<file path="src/rtl/p2s_engine.sv">
// Parallel-to-serial shifter driving an external shift register (clear, DIV-paced s_clk, latch strobe).
// Acceptance to done = (CLR_BEFORE ? DIV : 0) + 2*DIV*DATA_BITS + DIV cycles; start edges while busy are dropped.
module p2s_engine #(
    parameter int DATA_BITS  = 64,
    parameter int DIV        = 2,
    parameter int MSB_FIRST  = 1,
    parameter int CLR_BEFORE = 1
) (
    input  logic                 clk,
    input  logic                 rst,
    input  logic                 start,
    input  logic [DATA_BITS-1:0] p_data,
    output logic                 s_clk,
    output logic                 s_clrn,
    output logic                 sout,
    output logic                 s_latch,
    output logic                 EN,
    output logic                 done
);

    localparam int DW = $clog2(DIV + 1);
    localparam int BW = $clog2(DATA_BITS + 1);
    localparam logic [DW-1:0] DIV_LAST = DW'(DIV - 1);
    localparam logic [BW-1:0] BIT_LAST = BW'(DATA_BITS - 1);

    typedef enum logic [2:0] {
        IDLE,
        CLEAR,
        SHIFT_LO,
        SHIFT_HI,
        LATCH,
        FINISH
    } state_t;

    state_t                 state_q, state_d;
    logic                   start_q;
    logic [DATA_BITS-1:0]   sh_q, sh_d;
    logic [DW-1:0]          div_q, div_d;
    logic [BW-1:0]          bit_q, bit_d;
    logic                   sout_q, sout_d;
    logic                   div_last;
    logic [DATA_BITS-1:0]   sh_next;

    function automatic logic send_bit(input logic [DATA_BITS-1:0] w);
        return (MSB_FIRST != 0) ? w[DATA_BITS-1] : w[0];
    endfunction

    assign div_last = (div_q == DIV_LAST);
    assign sh_next  = (MSB_FIRST != 0) ? {sh_q[DATA_BITS-2:0], 1'b0}
                                       : {1'b0, sh_q[DATA_BITS-1:1]};

    always_comb begin
        state_d = state_q;
        sh_d    = sh_q;
        div_d   = div_q;
        bit_d   = bit_q;
        sout_d  = sout_q;
        case (state_q)
            IDLE: begin
                if (start && !start_q) begin
                    sh_d    = p_data;
                    bit_d   = '0;
                    div_d   = '0;
                    state_d = (CLR_BEFORE != 0) ? CLEAR : SHIFT_LO;
                end
            end
            CLEAR: begin
                if (div_last) begin
                    div_d   = '0;
                    state_d = SHIFT_LO;
                end else begin
                    div_d = div_q + 1'b1;
                end
            end
            SHIFT_LO: begin
                if (div_last) begin
                    div_d   = '0;
                    state_d = SHIFT_HI;
                end else begin
                    div_d = div_q + 1'b1;
                end
            end
            SHIFT_HI: begin
                if (div_last) begin
                    div_d   = '0;
                    sh_d    = sh_next;
                    bit_d   = bit_q + 1'b1;
                    state_d = (bit_q == BIT_LAST) ? LATCH : SHIFT_LO;
                end else begin
                    div_d = div_q + 1'b1;
                end
            end
            LATCH: begin
                if (div_last) begin
                    div_d   = '0;
                    state_d = FINISH;
                end else begin
                    div_d = div_q + 1'b1;
                end
            end
            FINISH:  state_d = IDLE;
            default: state_d = IDLE;
        endcase
        // sout only moves as s_clk falls, keeping each bit stable across its rising edge
        if (state_d == SHIFT_LO && state_q != SHIFT_LO) begin
            sout_d = send_bit(sh_d);
        end
    end

    always_ff @(posedge clk or posedge rst) begin
        if (rst) begin
            state_q <= IDLE;
            start_q <= 1'b1;
            sh_q    <= '0;
            div_q   <= '0;
            bit_q   <= '0;
            sout_q  <= 1'b0;
        end else begin
            state_q <= state_d;
            start_q <= start;
            sh_q    <= sh_d;
            div_q   <= div_d;
            bit_q   <= bit_d;
            sout_q  <= sout_d;
        end
    end

    assign s_clk   = (state_q != SHIFT_LO);
    assign s_clrn  = (state_q != CLEAR);
    assign s_latch = (state_q == LATCH);
    assign EN      = (state_q == IDLE) || (state_q == FINISH);
    assign done    = (state_q == FINISH);
    assign sout    = sout_q;

endmodule

</file>
<file path="config.mk">
export PLATFORM = ihp-sg13g2
export DESIGN_NAME = p2s_engine
export DESIGN_NICKNAME = d
export VERILOG_FILES = /design/src/rtl/p2s_engine.sv
export SDC_FILE = /design/constraint.sdc
export NUM_CORES = 1
export LEC_CHECK = 0
export BUFFER_PORTS_ARGS = -buffer_cell sg13g2_buf_2
export CAP_MARGIN = 20
export CORE_AREA = 35 35 152 155
export DETAILED_ROUTE_END_ITERATION = 16
export DIE_AREA = 0 0 187 190
export PLACE_DENSITY_LB_ADDON = 0.1
export SYNTH_ARGS = -nofsm -noshare
export SYNTH_HDL_FRONTEND = slang
export SYNTH_SLANG_ARGS = --single-unit
</file>
<file path="constraint.sdc">
create_clock -name clk -period 6.85 [get_ports clk]
set_clock_uncertainty 0.1 [all_clocks]
set_input_delay 1.7125 -clock clk [delete_from_list [all_inputs] [get_ports clk]]
set_output_delay 1.7125 -clock clk [all_outputs]
set_load 0.02 [all_outputs]
</file>
==> flow_summary.ini <==
[setup_path]
cp-start-kind = input port
worstPathArrival_ns = 3.16
worstSetupPathType = input port to register
end_kind = register
critPathMaxFanout = 8
ff2ff_path_depth = 8
required_ns = 6.95

[timing]
setup_viol_count_final = 0
slew_viol_final = 0
rsz0062_at_grt = no
post-route-period-util_pct = 44.6
worstMarginPinSlew_ns = 0.355
tns_ns = 0
final-hold-violation-count = 0
drv_fanout = 1
min_period_ns = 3.06
max_freq_ghz = 0.327
slew_headroom_pct = 85.9

[clock_network]
path_clk_slew_ns = 0.03
clockBufferDepth = 2
numCtsBuffers = 17
ctsHtreeMaxLevel = 4
ctsHoldBuffers = 0
root_buffer = buf_4
clk_latency_ns = 0.33
cts_setup_buffers = 0
ctsResizeCount = 0
cts_tree = built
clock_sinks = 78

[drt]
final_antenna_net_count = 0
dr.pass1.iters = 5
drtIter0Drc = 92
vias = 2825
drt-total-wl_um = 12900
wl_per_cell_um = 27.0
routed_via_density = 5.93
drc = 0

[status]
status = complete, but fails checks
violations = fanout limit

[place]
io_buffers = 72
placed_area_sq_mm = 0.00712
place_hpwl_um = 10200
gp_congestion = 0.509

[power]
cellPowerDensity_mw_per_mm2 = 182
ir_drop_v = 0.00267
power.total_w = 0.00137
power.leakage_nw = 420

[synth]
ys_seq_area_share_pct = 57.7
synthSimpleGateAreaFrac_pct = 6.82
synth_cell_type_count = 28
muxShareOfSynthArea_pct = 1.10
synth_seq_cells = 78
synth_comb_area_leader = compound AO/OA/AOI/OAI gates
synth_warnings = 1
synth_compound_area_share_pct = 20.1
synth_area_sq_mm = 0.00662
avgSynthCellArea_sq_um = 18.2
synthXorXnorAreaFrac_pct = 1.10
synthCells = 364
syn-num-nets = 431

[final_layout]
final_area_sq_mm = 0.00752
layout_commonest_cell = dfrbpq_1
syn_to_final_growth_pct = 13.5
insertedDiodeCount = 0
final_cell_mix = 78 x dfrbpq_1, 72 x inv_1, 72 x buf_2
final_nets = 543
final_util_pct = 55.0
drive_gt1_share_pct = 19.3

[min_path]
min_path_type = register to register
min_path_cells = 1

[grt]
grt_first_pass_wirelength_um = 19800
grt_usage_pct = 4.94
grt_max_degree = 17
antenna_found_initial = 0
overflow = 0
grt_pass1_vias = 3072

[die]
pin_count = 73
start_util_pct = 48.5
fp.dieArea_sq_mm = 0.0355
n_tap_cell = 0
core_sq_mm = 0.0137
row_count = 31
die_width_um = 187
die_h_um = 190

[job]
cap_viol_max_count = 0
==> kinds of logic (layout without fill, tap and decap cells) <==
kind of cell / count (synthesis) / after routing
AOI/OAI and AO/OA: 134 / 134
xor gates and xnor gates: 5 / 5
muxes: 4 / 4
buffers and inverters: 95 / 207
and+or+nand+nor: 48 / 48
DFF: 78 / 78
==> critical path: stages <==
cell     delay, ns
buf_2         0.06
and2_1        0.11
and2_1        0.16
or2_1         0.19
buf_1         0.22
buf_1         0.22
buf_1         0.19
buf_1         0.21
o21ai_1       0.09
==> cell type report <==
cell class	instances	area [sq um]
clock buffers	17	392
repair buffers	118	987
flip-flops and latches	78	3820
multi-input cells	191	1930
clock inverters	2	10.9
fillers	772	6150
inverters	70	381
==> sequential cells by signal (all words and copies together) (netlist names) <==
signal and flops:
start_q 1, sout 1, sh_q 64, state_q 3, div_q 2, bit_q 7
==> stage by stage <==
stage                     cells  hold WS, ns  worst slack, ns
after global routing        476        0.205             3.67
after floorplan             364        0.170             3.48
after detailed placement    457        0.186             3.42
final                       476        0.191             3.79
after CTS                   476        0.194             3.77
after global placement      457        0.182             3.50
==> worst paths after layout <==
kind / start / end / slack [ns]
worst max register to register: state_q[1] / sh_q[49] / 4.60
worst min-delay path: bit_q[6] / state_q[2] / 0.19
worst max-delay path: start / sh_q[49] / 3.79
worst min register to register: bit_q[6] / state_q[2] / 0.19
min in group asynchronous: rst / sh_q[18] / 1.54
max in group asynchronous: rst / sh_q[53] / 4.24
==> cell usage after synthesis <==
master,number,area (sq um)
or4_1,1,14.5
xnor2_1,5,72.6
nor3_1,5,45.4
and3_1,2,25.4
buf_8,4,94.3
nand3_1,2,18.1
nor3_2,1,16.3
dfrbpq_1,78,3820
nand2b_2,1,14.5
buf_1,11,79.8
buf_4,2,29.0
nor2_2,1,10.9
mux2_1,4,72.6
and2_1,4,36.3
inv_1,70,381
buf_16,6,272
nand2b_1,4,36.3
a21oi_1,2,18.1
o21ai_1,69,626
nand4_1,1,10.9
nor2_1,8,58.1
or2_1,1,9.07
nand3b_1,2,25.4
buf_2,2,18.1
a22oi_1,63,683
nand2_1,7,50.8
nor4_1,4,43.5
nor2b_1,4,36.3
==> power breakdown <==
part | internal (W) | switching (W)
clock | 0.000176 | 0.000112
combinational | 0.0000912 | 0.000156
sequential | 0.000790 | 0.0000410
total | 0.00106 | 0.000309
==> per-layer routing <==
layer   wire length [um]  track usage [%]
Metal2              6710             11.8
Metal5                 0                0
Metal4               202                0
Metal3              5960             8.23
(Power assumes the default switching activity.)
